## config.mk

```make
export PLATFORM = ihp-sg13g2
export DESIGN_NAME = xbar_switch
export DESIGN_NICKNAME = d
export VERILOG_FILES = /design/src/rtl/xbar_switch.sv
export SDC_FILE = /design/constraint.sdc
export NUM_CORES = 1
export LEC_CHECK = 0
export BUFFER_PORTS_ARGS = -buffer_cell sg13g2_buf_2
export CORE_MARGIN = 22
export CORE_UTILIZATION = 50
export DETAILED_ROUTE_END_ITERATION = 8
export GPL_TIMING_DRIVEN = 0
export PLACE_DENSITY = 0.73
export SYNTH_ARGS = -nofsm -noshare
export SYNTH_HDL_FRONTEND = slang
export SYNTH_SLANG_ARGS = --single-unit
```

## constraint.sdc

```tcl
create_clock -name clk -period 1.91 [get_ports clk]
set_clock_uncertainty 0.1 [all_clocks]
set_input_delay 0.2865 -clock clk [delete_from_list [all_inputs] [get_ports clk]]
set_output_delay 0.2865 -clock clk [all_outputs]
set_load 0.01 [all_outputs]
```

## src/rtl/xbar_switch.sv

```systemverilog
`default_nettype none
// ============================================================================
// Module   : xbar_switch
// Purpose  : N-port single-word packet crossbar. Each input buffers packets in
//            a small FIFO. The head packet's top DW bits select the output.
//            Each output has a round-robin arbiter and a registered output
//            stage with pass-through backpressure.
// Ports    : clk, rst (synchronous, active-low)
//            s_valid/s_ready/s_data : per-input valid/ready packet ingress
//            m_valid/m_ready/m_data : per-output registered packet egress
//            port p uses bit p, or slice [p*DATA_W +: DATA_W]
// Revision : 1.0 - initial parametrised release
// ============================================================================
module xbar_switch #(
  parameter int PORTS  = 4,
  parameter int DATA_W = 8,
  parameter int DEPTH  = 4
) (
  input  logic                    clk,
  input  logic                    rst,
  input  logic [PORTS-1:0]        s_valid,
  output logic [PORTS-1:0]        s_ready,
  input  logic [PORTS*DATA_W-1:0] s_data,
  output logic [PORTS-1:0]        m_valid,
  input  logic [PORTS-1:0]        m_ready,
  output logic [PORTS*DATA_W-1:0] m_data
);

  localparam int DW = $clog2(PORTS);
  localparam int AW = $clog2(DEPTH);
  localparam int CW = AW + 1;

  // Input FIFO state
  logic [DATA_W-1:0] mem    [PORTS][DEPTH];
  logic [AW-1:0]     wr_ptr [PORTS];
  logic [AW-1:0]     rd_ptr [PORTS];
  logic [CW-1:0]     count  [PORTS];
  logic [DATA_W-1:0] head   [PORTS];
  logic [DW-1:0]     dest   [PORTS];
  logic [PORTS-1:0]  req;
  logic [PORTS-1:0]  push;
  logic [PORTS-1:0]  pop;

  // Output / arbitration state
  logic [DW-1:0]     ptr      [PORTS];
  logic [DW-1:0]     gnt_idx  [PORTS];
  logic [PORTS-1:0]  gnt_v;
  logic [PORTS-1:0]  load_ok;
  logic [PORTS-1:0]  out_valid;
  logic [DATA_W-1:0] out_data [PORTS];

  genvar gi;
  generate
    for (gi = 0; gi < PORTS; gi++) begin : g_port
      // Ready comes only from the registered count. Holding it low during
      // reset means no handshake can be seen on a reset edge.
      assign s_ready[gi] = rst && (count[gi] != CW'(DEPTH));
      assign push[gi]    = s_valid[gi] && s_ready[gi];
      // No bypass: a word becomes requestable the cycle after it is written.
      assign req[gi]     = (count[gi] != '0);
      assign head[gi]    = mem[gi][rd_ptr[gi]];
      assign dest[gi]    = head[gi][DATA_W-1 -: DW];
      assign load_ok[gi] = !out_valid[gi] || m_ready[gi];
      assign m_data[gi*DATA_W +: DATA_W] = out_data[gi];
    end
  endgenerate

  assign m_valid = out_valid;

  // Round-robin search per output. It starts at ptr[d] and wraps at PORTS,
  // using natural DW-bit overflow. Each input targets exactly one output, so
  // the grants across outputs never collide on one input.
  always_comb begin
    logic          found;
    logic [DW-1:0] idx;
    found = 1'b0;
    idx   = '0;
    gnt_v = '0;
    pop   = '0;
    for (int d = 0; d < PORTS; d++) begin
      gnt_idx[d] = '0;
    end
    for (int d = 0; d < PORTS; d++) begin
      found = 1'b0;
      for (int k = 0; k < PORTS; k++) begin
        idx = ptr[d] + DW'(k);
        if (!found && req[idx] && (dest[idx] == DW'(d))) begin
          found      = 1'b1;
          gnt_idx[d] = idx;
        end
      end
      gnt_v[d] = found && load_ok[d];
    end
    for (int d = 0; d < PORTS; d++) begin
      for (int i = 0; i < PORTS; i++) begin
        if (gnt_v[d] && (gnt_idx[d] == DW'(i))) begin
          pop[i] = 1'b1;
        end
      end
    end
  end

  // FIFO storage needs no reset. The count and pointers define the contents.
  always_ff @(posedge clk) begin
    for (int i = 0; i < PORTS; i++) begin
      if (push[i]) begin
        mem[i][wr_ptr[i]] <= s_data[i*DATA_W +: DATA_W];
      end
    end
  end

  always_ff @(posedge clk) begin
    for (int i = 0; i < PORTS; i++) begin
      if (!rst) begin
        wr_ptr[i] <= '0;
        rd_ptr[i] <= '0;
        count[i]  <= '0;
      end else begin
        if (push[i]) begin
          wr_ptr[i] <= wr_ptr[i] + AW'(1);
        end
        if (pop[i]) begin
          rd_ptr[i] <= rd_ptr[i] + AW'(1);
        end
        if (push[i] && !pop[i]) begin
          count[i] <= count[i] + CW'(1);
        end else if (!push[i] && pop[i]) begin
          count[i] <= count[i] - CW'(1);
        end
      end
    end
  end

  always_ff @(posedge clk) begin
    for (int d = 0; d < PORTS; d++) begin
      if (!rst) begin
        out_valid[d] <= 1'b0;
        out_data[d]  <= '0;
        ptr[d]       <= '0;
      end else if (gnt_v[d]) begin
        out_valid[d] <= 1'b1;
        out_data[d]  <= head[gnt_idx[d]];
        ptr[d]       <= gnt_idx[d] + DW'(1);
      end else if (m_ready[d]) begin
        out_valid[d] <= 1'b0;
      end
    end
  end

endmodule
`default_nettype wire
```

## ihp-sg13g2_excerpts/config.mk

```make
# Excerpt of ihp-sg13g2/config.mk
# A value set with ?= is a default, which the design's own settings replace.
export DONT_USE_CELLS += \
sg13g2_lgcp_1 \
sg13g2_sighold \
sg13g2_slgcp_1 \
sg13g2_dfrbp_2
export IO_PLACER_V ?= Metal2
export IO_PLACER_H ?= Metal3
export CORE_MARGIN ?= 17.5
export PLACE_DENSITY ?= 0.65
export MIN_ROUTING_LAYER    ?= Metal2
export MAX_ROUTING_LAYER    ?= Metal5
```

## ihp-sg13g2_excerpts/tech.lef

```lef
# Excerpt of ihp-sg13g2/lef/sg13g2_tech.lef
LAYER Metal2
  TYPE ROUTING ;
  DIRECTION VERTICAL ;
  PITCH 0.48 ;
  WIDTH 0.20 ;
END Metal2
LAYER Metal3
  TYPE ROUTING ;
  DIRECTION HORIZONTAL ;
  PITCH 0.42 ;
  WIDTH 0.20 ;
END Metal3
LAYER Metal4
  TYPE ROUTING ;
  DIRECTION VERTICAL ;
  PITCH 0.48 ;
  WIDTH 0.20 ;
END Metal4
LAYER Metal5
  TYPE ROUTING ;
  DIRECTION HORIZONTAL ;
  PITCH 0.42 ;
  WIDTH 0.20 ;
END Metal5
# Excerpt of ihp-sg13g2/lef/sg13g2_stdcell.lef
SITE CoreSite
  CLASS CORE ;
  SIZE 0.48 BY 3.78 ;
END CoreSite
```

## ihp-sg13g2_excerpts/setRC.tcl

```tcl
# Excerpt of ihp-sg13g2/setRC.tcl
# Resistance in kohm and capacitance in pF, per um of wire. Final timing uses extracted values instead.
set_layer_rc -layer Metal2 -resistance 2.53519E-03 -capacitance 1.69121E-04
set_layer_rc -layer Metal3 -resistance 1.54329E-03 -capacitance 1.82832E-04
set_layer_rc -layer Metal4 -resistance 6.31424E-04 -capacitance 1.66454E-04
set_layer_rc -layer Metal5 -resistance 6.84051E-04 -capacitance 8.57431E-05
set_wire_rc -signal -resistance 2.07259E-03 -capacitance 1.73072E-04
set_wire_rc -clock -resistance 2.48603E-03 -capacitance 1.44812E-04
```

## ihp-sg13g2_excerpts/cells.lib

```liberty
/* An excerpt, not the whole library; the values are those that the flow read. It holds, for a
   selection of cell families, the type with the most total area after synthesis of run 1. It also
   covers part of the worst setup path after layout of run 1. Some of that path's arcs have their
   delay table, with only the index points near the path's slews and loads. Where several tables fit
   an arc's edges, the slowest sets its delay; tables that set no delay on this path are left out.
   The other tables are samples, cut to their first index points. Everything else is left out. */
/* ihp-sg13g2/lib/sg13g2_stdcell_typ_1p20V_25C.lib */
library (sg13g2_stdcell_typ_1p20V_25C) {
  delay_model : table_lookup;
  capacitive_load_unit (1,pf);
  leakage_power_unit : "1pW";
  time_unit : "1ns";
  voltage_unit : "1V";
  nom_temperature : 25;
  nom_voltage : 1.2;
  operating_conditions (sg13g2_stdcell_typ_1p20V_25C) {
    process : 1;
    temperature : 25;
    voltage : 1.2;
  }
  lu_table_template (TIMING_DELAY_7x7ds1) {
    variable_1 : input_net_transition;
    variable_2 : total_output_net_capacitance;
  }
  power_lut_template (passive_POWER_7x1ds1) {
    variable_1 : input_transition_time;
  }
  cell (sg13g2_a21o_1) {
    area : 12.7008;
    pin (X) {
      direction : "output";
      function : "((A1*A2)+B1)";
      max_capacitance : 0.3;
      timing () {
        related_pin : "A1";
        timing_sense : positive_unate;
        timing_type : combinational;
        when : "!B1";
        cell_fall (TIMING_DELAY_7x7ds1) {
          index_1 ("0.0186, 0.0966, 0.174");
          index_2 ("0.001, 0.0234");
          values ( \
            "0.0920313, 0.15567", \
            "0.121914, 0.18623", \
            "0.142003, 0.208081" \
          );
        }
      }
    }
    pin (A1) {
      direction : "input";
      capacitance : 0.00271758;
      rise_capacitance : 0.00270998;
      fall_capacitance : 0.00272519;
    }
    pin (A2) {
      direction : "input";
      capacitance : 0.00280734;
      rise_capacitance : 0.00285139;
      fall_capacitance : 0.00276328;
    }
    pin (B1) {
      direction : "input";
      capacitance : 0.00263163;
      rise_capacitance : 0.00269596;
      fall_capacitance : 0.00256731;
    }
  }
  cell (sg13g2_a22oi_1) {
    area : 10.8486;
    pin (Y) {
      direction : "output";
      function : "!((A1*A2)+(B1*B2))";
      max_capacitance : 0.3;
      timing () {
        related_pin : "B1";
        timing_sense : negative_unate;
        timing_type : combinational;
        when : "(A1 * !A2)";
        cell_rise (TIMING_DELAY_7x7ds1) {
          index_1 ("0.0186, 0.0966");
          index_2 ("0.001, 0.0234");
          values ( \
            "0.0570122, 0.189285", \
            "0.0875936, 0.225227" \
          );
        }
      }
    }
    pin (A1) {
      direction : "input";
      capacitance : 0.00310361;
      rise_capacitance : 0.00308057;
      fall_capacitance : 0.00312665;
    }
    pin (A2) {
      direction : "input";
      capacitance : 0.00309569;
      rise_capacitance : 0.00314706;
      fall_capacitance : 0.00304433;
    }
    pin (B1) {
      direction : "input";
      capacitance : 0.00303787;
      rise_capacitance : 0.00317505;
      fall_capacitance : 0.0029007;
    }
    pin (B2) {
      direction : "input";
      capacitance : 0.00301539;
      rise_capacitance : 0.00307879;
      fall_capacitance : 0.002952;
    }
  }
  cell (sg13g2_and2_1) {
    area : 9.072;
    pin (X) {
      direction : "output";
      function : "(A*B)";
      max_capacitance : 0.3;
      timing () {
        related_pin : "A";
        timing_sense : positive_unate;
        timing_type : combinational;
        cell_rise (TIMING_DELAY_7x7ds1) {
          index_1 ("0.0186, 0.0966, 0.174");
          index_2 ("0.001, 0.0234, 0.039");
          values ( \
            "0.0662975, 0.135082, 0.178785", \
            "0.0984872, 0.168245, 0.211872", \
            "0.119611, 0.190195, 0.234048" \
          );
        }
      }
    }
    pin (A) {
      direction : "input";
      capacitance : 0.00254256;
      rise_capacitance : 0.00254437;
      fall_capacitance : 0.00254074;
    }
    pin (B) {
      direction : "input";
      capacitance : 0.00253612;
      rise_capacitance : 0.0025895;
      fall_capacitance : 0.00248274;
    }
  }
  cell (sg13g2_buf_1) {
    area : 7.2576;
    pin (X) {
      direction : "output";
      function : "A";
      max_capacitance : 0.3;
      timing () {
        related_pin : "A";
        timing_sense : positive_unate;
        timing_type : combinational;
        cell_rise (TIMING_DELAY_7x7ds1) {
          index_1 ("0.174, 0.3294");
          index_2 ("0.001, 0.0234");
          values ( \
            "0.103788, 0.170779", \
            "0.132908, 0.202704" \
          );
        }
      }
    }
    pin (A) {
      direction : "input";
      capacitance : 0.00226339;
      rise_capacitance : 0.00229273;
      fall_capacitance : 0.00223405;
    }
  }
  cell (sg13g2_dfrbpq_1) {
    area : 48.9888;
    cell_leakage_power : 510.516;
    pin (Q) {
      direction : "output";
      function : "IQ";
      max_capacitance : 0.3;
      timing () {
        related_pin : "CLK";
        timing_sense : non_unate;
        timing_type : rising_edge;
        cell_rise (TIMING_DELAY_7x7ds1) {
          index_1 ("0.0186, 0.0966");
          index_2 ("0.001, 0.0234");
          values ( \
            "0.156312, 0.221556", \
            "0.193883, 0.259702" \
          );
        }
      }
    }
    pin (CLK) {
      direction : "input";
      capacitance : 0.00276968;
      rise_capacitance : 0.00296935;
      fall_capacitance : 0.00253673;
      internal_power () {
        rise_power (passive_POWER_7x1ds1) {
          index_1 ("0.0186, 0.0966");
          values ( \
            "0.0110468, 0.0106605" \
          );
        }
      }
    }
    pin (D) {
      direction : "input";
      capacitance : 0.00141962;
      rise_capacitance : 0.00140953;
      fall_capacitance : 0.00142972;
    }
    pin (RESET_B) {
      direction : "input";
      capacitance : 0.00508666;
      rise_capacitance : 0.00509659;
      fall_capacitance : 0.00507838;
    }
    ff (IQ,IQN) {
      clear : "RESET_B'";
      clocked_on : "CLK";
      next_state : "D";
    }
  }
  cell (sg13g2_mux2_1) {
    area : 18.144;
    cell_leakage_power : 246.339;
    pin (X) {
      direction : "output";
      function : "(!S*A0)+(S*A1)";
      max_capacitance : 0.3;
    }
    pin (A0) {
      direction : "input";
      capacitance : 0.00278055;
      rise_capacitance : 0.00282301;
      fall_capacitance : 0.00273808;
    }
    pin (A1) {
      direction : "input";
      capacitance : 0.00288461;
      rise_capacitance : 0.0029269;
      fall_capacitance : 0.00284232;
    }
    pin (S) {
      direction : "input";
      capacitance : 0.00505031;
      rise_capacitance : 0.00509659;
      fall_capacitance : 0.00500403;
    }
  }
  cell (sg13g2_mux2_2) {
    area : 19.9584;
    pin (X) {
      direction : "output";
      function : "(!S*A0)+(S*A1)";
      max_capacitance : 0.6;
      timing () {
        related_pin : "S";
        timing_sense : negative_unate;
        timing_type : combinational;
        when : "(A0 * !A1)";
        cell_fall (TIMING_DELAY_7x7ds1) {
          index_1 ("0.0186, 0.0966, 0.174");
          index_2 ("0.001, 0.0468, 0.078");
          values ( \
            "0.15996, 0.238554, 0.27659", \
            "0.193317, 0.272163, 0.310003", \
            "0.214624, 0.293276, 0.331283" \
          );
        }
      }
    }
    pin (A0) {
      direction : "input";
      capacitance : 0.00277208;
      rise_capacitance : 0.00281155;
      fall_capacitance : 0.0027326;
    }
    pin (A1) {
      direction : "input";
      capacitance : 0.00287527;
      rise_capacitance : 0.00291488;
      fall_capacitance : 0.00283566;
    }
    pin (S) {
      direction : "input";
      capacitance : 0.00504218;
      rise_capacitance : 0.0050886;
      fall_capacitance : 0.00499575;
    }
  }
  cell (sg13g2_nand2_1) {
    area : 7.2576;
    cell_leakage_power : 81.2456;
    pin (Y) {
      direction : "output";
      function : "!(A*B)";
      max_capacitance : 0.3;
    }
    pin (A) {
      direction : "input";
      capacitance : 0.00288593;
      rise_capacitance : 0.00292764;
      fall_capacitance : 0.00284422;
    }
    pin (B) {
      direction : "input";
      capacitance : 0.00297812;
      rise_capacitance : 0.00309603;
      fall_capacitance : 0.0028602;
    }
  }
  cell (sg13g2_nand3b_1) {
    area : 12.7008;
    pin (Y) {
      direction : "output";
      function : "!(!A_N*B*C)";
      max_capacitance : 0.3;
      timing () {
        related_pin : "A_N";
        timing_sense : positive_unate;
        timing_type : combinational;
        cell_fall (TIMING_DELAY_7x7ds1) {
          index_1 ("0.0186, 0.0966");
          index_2 ("0.001, 0.0234");
          values ( \
            "0.0761481, 0.214057", \
            "0.107709, 0.245637" \
          );
        }
      }
    }
    pin (A_N) {
      direction : "input";
      capacitance : 0.00222256;
      rise_capacitance : 0.00225252;
      fall_capacitance : 0.00219259;
    }
    pin (B) {
      direction : "input";
      capacitance : 0.00297309;
      rise_capacitance : 0.00307879;
      fall_capacitance : 0.00286738;
    }
    pin (C) {
      direction : "input";
      capacitance : 0.00298984;
      rise_capacitance : 0.00311115;
      fall_capacitance : 0.00286853;
    }
  }
}
```

Use of the excerpt's cells after synthesis of run 1.
Cells by type: dfrbpq_1 (number 200, area 9797.8 µm²); mux2_1 (number 149, area 2703.5 µm²); nand2_1 (number 95, area 689.5 µm²); buf_1 (number 49, area 355.6 µm²); and2_1 (number 34, area 308.4 µm²); a21o_1 (number 21, area 266.7 µm²); nand3b_1 (number 13, area 165.1 µm²); a22oi_1 (number 15, area 162.7 µm²); types not in the excerpt (32) (number 394, area 5548.4 µm²); total (number 970, area 19997.7 µm²).

Worst setup path after layout of run 1, arc by arc. Loads are pin plus wire capacitance. Wire resistance can move a delay away from a plain table lookup.

Path kind: reg2reg. Clock arrival at the launching flip-flop: 0.3925 ns.

Arcs: dfrbpq_1 (pins CLK to Q, transitions rise to rise, input wire delay 0.0000 ns, slew at the input 0.0279 ns, output load 0.0091 pF, cell delay 0.1843 ns, arrival at the output 0.5768 ns); buf_8 (pins A to X, transitions rise to rise, input wire delay 0.0000 ns, slew at the input 0.0466 ns, output load 0.0480 pF, cell delay 0.0875 ns, arrival at the output 0.6644 ns); mux2_2 (pins S to X, transitions rise to fall, input wire delay 0.0011 ns, slew at the input 0.0368 ns, output load 0.0318 pF, cell delay 0.2199 ns, arrival at the output 0.8853 ns); nand3b_1 (pins A_N to Y, transitions fall to fall, input wire delay 0.0011 ns, slew at the input 0.0820 ns, output load 0.0073 pF, cell delay 0.1406 ns, arrival at the output 1.0270 ns); a21o_1 (pins A1 to X, transitions fall to fall, input wire delay 0.0001 ns, slew at the input 0.0904 ns, output load 0.0067 pF, cell delay 0.1357 ns, arrival at the output 1.1628 ns); a221oi_1 (pins B2 to Y, transitions fall to rise, input wire delay 0.0001 ns, slew at the input 0.0380 ns, output load 0.0096 pF, cell delay 0.1910 ns, arrival at the output 1.3539 ns); buf_1 (pins A to X, transitions rise to rise, input wire delay 0.0001 ns, slew at the input 0.1816 ns, output load 0.0048 pF, cell delay 0.1166 ns, arrival at the output 1.4706 ns); a221oi_1 (pins B2 to Y, transitions rise to fall, input wire delay 0.0000 ns, slew at the input 0.0351 ns, output load 0.0141 pF, cell delay 0.1125 ns, arrival at the output 1.5831 ns); buf_1 (pins A to X, transitions fall to fall, input wire delay 0.0003 ns, slew at the input 0.1265 ns, output load 0.0039 pF, cell delay 0.1006 ns, arrival at the output 1.6840 ns); a22oi_1 (pins B1 to Y, transitions fall to rise, input wire delay 0.0000 ns, slew at the input 0.0259 ns, output load 0.0103 pF, cell delay 0.1150 ns, arrival at the output 1.7991 ns); buf_2 (pins A to X, transitions rise to rise, input wire delay 0.0002 ns, slew at the input 0.1238 ns, output load 0.0227 pF, cell delay 0.1358 ns, arrival at the output 1.9351 ns); and2_1 (pins A to X, transitions rise to rise, input wire delay 0.0003 ns, slew at the input 0.0586 ns, output load 0.0090 pF, cell delay 0.1076 ns, arrival at the output 2.0430 ns); buf_8 (pins A to X, transitions rise to rise, input wire delay 0.0000 ns, slew at the input 0.0490 ns, output load 0.0283 pF, cell delay 0.0813 ns, arrival at the output 2.1243 ns); a221oi_1 (pins B1 to Y, transitions rise to fall, input wire delay 0.0004 ns, slew at the input 0.0282 ns, output load 0.0056 pF, cell delay 0.0695 ns, arrival at the output 2.1941 ns); a21o_1 (pins B1 to X, transitions fall to fall, input wire delay 0.0001 ns, slew at the input 0.0846 ns, output load 0.0033 pF, cell delay 0.1241 ns, arrival at the output 2.3183 ns).

Data arrival time: 2.3183 ns. Required time: 2.0654 ns. Slack: -0.2529 ns.

==> results of run 1 <==
## how the worst min path moves through the flow
stage | start | to | slack, ps | cells after the start
floorplan | out_data[0][6] | out_data[0][6] | 180 | 1
global placement | out_data[0][6] | out_data[0][6] | 170 | 1
detailed placement | out_data[0][6] | out_data[0][6] | 170 | 1
CTS | s_data[29] | mem[3][29] | 2 | 2
global route | s_data[0] | mem[0][16] | 8 | 2
finish | s_data[29] | mem[3][29] | 40 | 2
## power groups by stage
stage	combinational [mW]	clock (mW)	sequential [mW]
finish	9.24	3.80	8.56
global placement	7.24	0	8.55
detailed placement	7.50	0	8.60
CTS	8.33	3.85	8.53
global route	9.90	4.04	8.70
floorplan	5.77	0	8.39
## critical path, stage by stage, from the launching register on
cell,delay [ps]
dfrbpq_1,180
buf_8,90
mux2_2,220
nand3b_1,140
a21o_1,140
a221oi_1,190
buf_1,120
a221oi_1,110
buf_1,100
a22oi_1,120
buf_2,140
and2_1,110
buf_8,80
a221oi_1,70
a21o_1,120
## Yosys cell counts (17+ instances only)
| cell | instances |
|---|---|
| dfrbpq_1 | 200 |
| mux2_1 | 149 |
| nand2_1 | 95 |
| mux4_1 | 57 |
| a21oi_1 | 56 |
| buf_1 | 49 |
| nor2_1 | 47 |
| and2_1 | 34 |
| inv_1 | 28 |
| nor2b_1 | 22 |
| a21o_1 | 21 |
| nand3_1 | 20 |
| o21ai_1 | 19 |
| nand2b_1 | 17 |
## metal layers
| metal | part of all wire | track usage |
|---|---|---|
| Metal2 | 0.51 | 0.221 |
| Metal3 | 0.45 | 0.150 |
| Metal4 | 0.042 | 0.00504 |
| Metal5 | 0.0010 | 0 |
## kinds of logic after synthesis
family | share of synthesized area
xor gates and xnor gates | 0.00871
and+or+nand+nor | 0.142
muxes | 0.244
other | 0.000363
buffers and inverters | 0.0480
AOI/OAI and AO/OA | 0.0671
DFF | 0.490
## stage by stage
| step | instance area, µm² | TNS, ps | utilization | worst slack (ps) |
|---|---|---|---|---|
| floorplan | 21400 | 0 | - | 24.7 |
| global placement | 22200 | -15970 | 0.564 | -295 |
| detailed placement | 22400 | -38660 | 0.570 | -808 |
| CTS | 25200 | -2430 | 0.642 | -175 |
| global route | 25700 | -7200 | 0.654 | -406 |
| finish | 25700 | -3960 | 0.654 | -253 |
## timing repair
| action | 4_1_cts | 5_1_grt |
|---|---|---|
| hold buffers | 14 | 11 |
| setup buffers | 94 | 31 |
| setup endpoints to repair | 54 | 64 |
| gates resized for setup | 92 | 48 |
| endpoints found under the hold margin | 48 | 35 |
| pin swaps | 58 | 39 |
## state kept, by name (all words and copies together), names as in the netlist
| signal | count |
|---|---|
| wr_ptr | 8 |
| mem | 128 |
| out_data | 32 |
| ptr | 8 |
| count | 12 |
| m_valid | 4 |
| rd_ptr | 8 |
## cell type report
type / instances / area [µm²] / share of cell area
Sequential cell: 200 / 9810 / 0.382
Multi-Input combinational cell: 661 / 9430 / 0.367
Timing Repair Buffer: 229 / 2440 / 0.0949
Clock buffer: 49 / 1500 / 0.0586
Tie cell: 200 / 1450 / 0.0565
Buffer: 67 / 816 / 0.0318
Inverter: 31 / 196 / 0.00763
Clock inverter: 8 / 43.5 / 0.00170
==> impl_metrics.yaml, run 1 <==
die:
  core_area_um2: 39200
  io_pins: 82
  tapCellCount: 0
  die-area_um2: 59500
  fp.dieW_um: 244
  die_h_um: 244
  start_util: 0.510
  rows: 52
critical_path:
  path_class: "reg -> reg"
  reg2reg_from: "rd_ptr[1][1]"
  r2r_end: "count[2][1]"
  worst_setup_path_start_kind: "flip-flop"
  startpoint: "rd_ptr[1][1]"
  cp_max_fo: 6
  crit_arrival_ps: 2320
  r2r_cells: 14
  end_kind: "flip-flop"
  required_ps: 2070
  crit_end: "count[2][1]"
  rrSetupSlack_ps: -250
outcome:
  status: "finished with violations"
  violations: "max-fanout violations, negative setup slack"
detailed_routing:
  vias: 8619
  postRouteAntennaNets: 0
  dr.pass1.iters: 4
  wl_metal2_um: 20900
  drc_errors: 0
  wl_metal3_um: 18500
  routed_wl_um: 41300
  drt_iter0_drc: 471
  wl_per_cell_um: 28.5
  dr_wl_metal4_um: 1750
  routed_via_density: 5.96
clock_network:
  cts.clk_slew.worst_paths_ps: 30
  cts_tree: "built"
  cts-root-buf: "buf_8"
  htree_levels: 5
  cts.sinks: 200
  cts_buffers: 49
  cts.path.max_buffers: 3
  clkLatencyLatePin_ps: 400
sta:
  rsz0062_at_grt: "true"
  slew_violations: 0
  post-route-period-util: 1.13
  fmax_mhz: 462
  period_needed_ps: 2160
  finalHoldViolCount: 0
  setup_viol: 23
  fin_ws_ps: -253
  worst_slew_pin_slew_ps: 346
  max_slew_margin: 0.862
  fin_hold_ws_ps: 35.2
  drv_fanout: 1
power:
  p_total_mw: 21.6
  internal_power_mw: 15.5
  p_switching_mw: 6.13
  pwr-share-comb: 0.428
  powerDensity_nw_per_um2: 841
  p_seq_frac: 0.396
  p_leak_nw: 1050
  switching_share: 0.284
  clkPwrFrac: 0.176
  ir_worst_vdd_v: 0.0136
cells_and_area:
  layout_common_cells: "tiehi, dfrbpq_1, mux2_1, buf_1, buf_2"
  final_cells: 1445
  final_nets: 1481
  nFillCells: 1807
  final_common_cell: "tiehi"
  insertedDiodeCount: 0
  final_layout_size_suffix_gt1_frac: 0.186
  layout-area-overhead-vs-synth_pct: 28.4
global_routing:
  overflow: 0
  grt_pass1_vias: 8878
  grt_util_all_layers: 0.0919
  grt_max_degree: 17
  antenna_found_initial: 0
  grt_pass1_wl_um: 62300
flow_run:
  maxCapViolCount: 0
yosys:
  synth_cells: 970
  ys_ff_latch: 200
  yosysSeqAreaShare: 0.490
  synth_area_leader_cell: "dfrbpq_1"
  syn_area_um2: 20000
  yosysWarnings: 1
  synth.top_cell.area_share: 0.490
  syn_avg_cell_area_um2: 20.6
  synth-main-ff-cell: "dfrbpq_1"
  netlist-cell-type-count: 40
  synth_area_leaders: "dfrbpq_1, mux2_1, mux4_1"
place:
  dpl.cell_count: 1276
  dp_hpwl_um: 29900
  gp_congestion: 0.498
  io_buffer_count: 78
hold_path:
  min_path_type: "in -> reg"
Note: power is estimated with default switching activity, not from simulation.
==> run 2, diff against run 1 <==
Settings changed: TNS_END_PERCENT set to 1.
==> run 2 against run 1 <==
Compared with the run above:
- the run still ends with max-fanout violations, negative setup slack unresolved
- sequential share of layout area increased by 0.40 points
- critical path depth decreased by 1
- worst setup slack improved by 31 ps
- flip-flop and latch count unchanged
==> impl_metrics.yaml, run 2 (synthesis results as in run 1) <==
global_routing:
  grt_pass1_vias: 8811
  gr-usage-metal2: 0.217
  grt_use_metal3: 0.149
  grt_util_all_layers: 0.0910
  grt_busiest_layer: "Metal2"
  gr-usage-metal4: 0.00534
  antenna_found_initial: 0
  overflow: 0
  grt_pass1_wl_um: 61700
  grt_max_degree: 17
die:
  die_h_um: 244
  core_area_um2: 39200
  die-area_um2: 59500
  start_util: 0.510
  io_pins: 82
  tapCellCount: 0
  rows: 52
  fp.dieW_um: 244
sta:
  post-route-period-util: 1.12
  period_needed_ps: 2130
  finalHoldViolCount: 0
  max_slew_margin: 0.860
  setup_viol: 32
  drv_fanout: 1
  slew_violations: 0
  fin_hold_ws_ps: 29.4
  worst_slew_pin_slew_ps: 351
  fin_ws_ps: -222
  fmax_mhz: 469
  rsz0062_at_grt: "true"
outcome:
  status: "finished with violations"
  violations: "max-fanout violations, negative setup slack"
detailed_routing:
  routed_wl_um: 40700
  drc_errors: 0
  drt_iter0_drc: 416
  postRouteAntennaNets: 0
  dr.pass1.iters: 4
  wl_per_cell_um: 28.5
  vias: 8473
  routed_via_density: 5.93
critical_path:
  cp_max_fo: 6
  path_cells: "buf_8 -> inv_8 -> mux4_1 -> a221oi_1 -> buf_1 -> a21o_2 -> buf_8 -> buf_1 -> a21oi_2 -> nand2_2 -> and4_2 -> mux2_1 -> a221oi_1"
  end_kind: "flip-flop"
  startpoint: "rd_ptr[0][0]"
  reg2reg_from: "rd_ptr[0][0]"
  path_class: "reg -> reg"
  worst_setup_path_start_kind: "flip-flop"
  r2r_end: "count[0][1]"
  r2r_cells: 13
  cp_slowest_cell: "mux4_1"
  crit_end: "count[0][1]"
  required_ps: 2040
  crit_arrival_ps: 2260
  cpPeakStageDelay_ps: 280
  rrSetupSlack_ps: -220
hold_path:
  min_path_type: "in -> reg"
place:
  dp_hpwl_um: 29900
  gp_congestion: 0.498
  pre_cts_ws_ps: -808
  dpl_cell_area_um2: 22400
  io_buffer_count: 78
cells_and_area:
  final_layout_size_suffix_gt1_frac: 0.182
  finalCoreUtilization: 0.648
  stdcell_area_um2: 25400
  final_common_cell: "tiehi"
  insertedDiodeCount: 0
  layout_common_cells: "tiehi, dfrbpq_1, mux2_1, buf_1, buf_2"
  largest_reg_flops: 128
  layout-area-overhead-vs-synth_pct: 27.1
  final_nets: 1465
clock_network:
  cts.sinks: 200
  cts-root-buf: "buf_8"
  cts.clk_slew.worst_paths_ps: 30
  htree_levels: 5
  cts_buffers: 49
  cts_tree: "built"
  cts.path.max_buffers: 3
  clkLatencyLatePin_ps: 390
power:
  pwr-share-comb: 0.417
  p_seq_frac: 0.404
  clkPwrFrac: 0.179
  p_leak_nw: 1060
  ir_worst_vdd_v: 0.0144
  powerDensity_nw_per_um2: 834
  switching_share: 0.285
  internal_power_mw: 15.2
  p_switching_mw: 6.04
flow_run:
  maxCapViolCount: 0
-- run 2: cell types whose count changed in the layout (fill, tap and decap cells not counted), moves of 3 or more --
cell,delta
buf_8,-9
buf_1,-6
buf_4,+4
and2_1,+3
and2_2,-3
buf_2,-3
-- run 2: how the worst min path moves through the flow --
stage / cells after the start / startpoint / slack (ps) / to
after floorplan: 1 / out_data[0][6] / 180 / out_data[0][6]
after global placement: 1 / out_data[0][6] / 170 / out_data[0][6]
after detailed placement: 1 / out_data[0][6] / 170 / out_data[0][6]
after global routing: 2 / s_data[1] / 1 / mem[0][1]
after CTS: 2 / s_data[29] / 2 / mem[3][29]
final: 2 / s_data[29] / 30 / mem[3][29]
-- run 2: repair_timing --
| action | CTS | global route |
|---|---|---|
| setup buffers | 68 | 17 |
| setup endpoints to repair | 54 | 59 |
| resized for setup | 76 | 52 |
| hold endpoints to repair | 48 | 33 |
| hold buffers | 14 | 9 |
| pin swaps | 51 | 40 |
-- run 2: layout make-up --
cell class	instances	area, µm²
plain buffers	69	829
clock buffers	49	1500
clock inverters	8	43.5
fillers	1839	13800
inverters	31	196
multi-input cells	661	9420
flip-flops and latches	200	9810
tie cells	200	1450
repair buffers	211	2170
-- run 2: worst max-delay path, delay by kind of cell (launching register included) --
family	cells	cell delay [ps]
AOI/OAI and AO/OA	4	530
buffers and inverters	5	410
DFF	1	180
muxes	2	470
and+or+nand+nor	2	290
-- run 2: power by group through the flow --
stage	clock, mW	combinational (mW)	sequential, mW
3_3_place_gp	0	7.24	8.55
4_1_cts	3.85	8.17	8.53
3_5_place_dp	0	7.50	8.60
2_1_floorplan	0	5.77	8.39
6_report	3.80	8.85	8.56
5_1_grt	4.03	9.54	8.71
-- run 2: per-layer routing --
metal   vias up  routed length [µm]
Metal1     4428                   -
Metal2     3825               20500
Metal3      218               18500
Metal4        2                1710
Metal5        -                   6
-- run 2: metrics by stage --
stage	instances	TNS (ps)	total power, mW
final	1429	-4720	21.2
after global routing	1429	-8360	22.3
after CTS	1409	-3910	20.5
after detailed placement	1276	-38660	16.1
after global placement	1247	-15970	15.8
after floorplan	1169	0	14.2
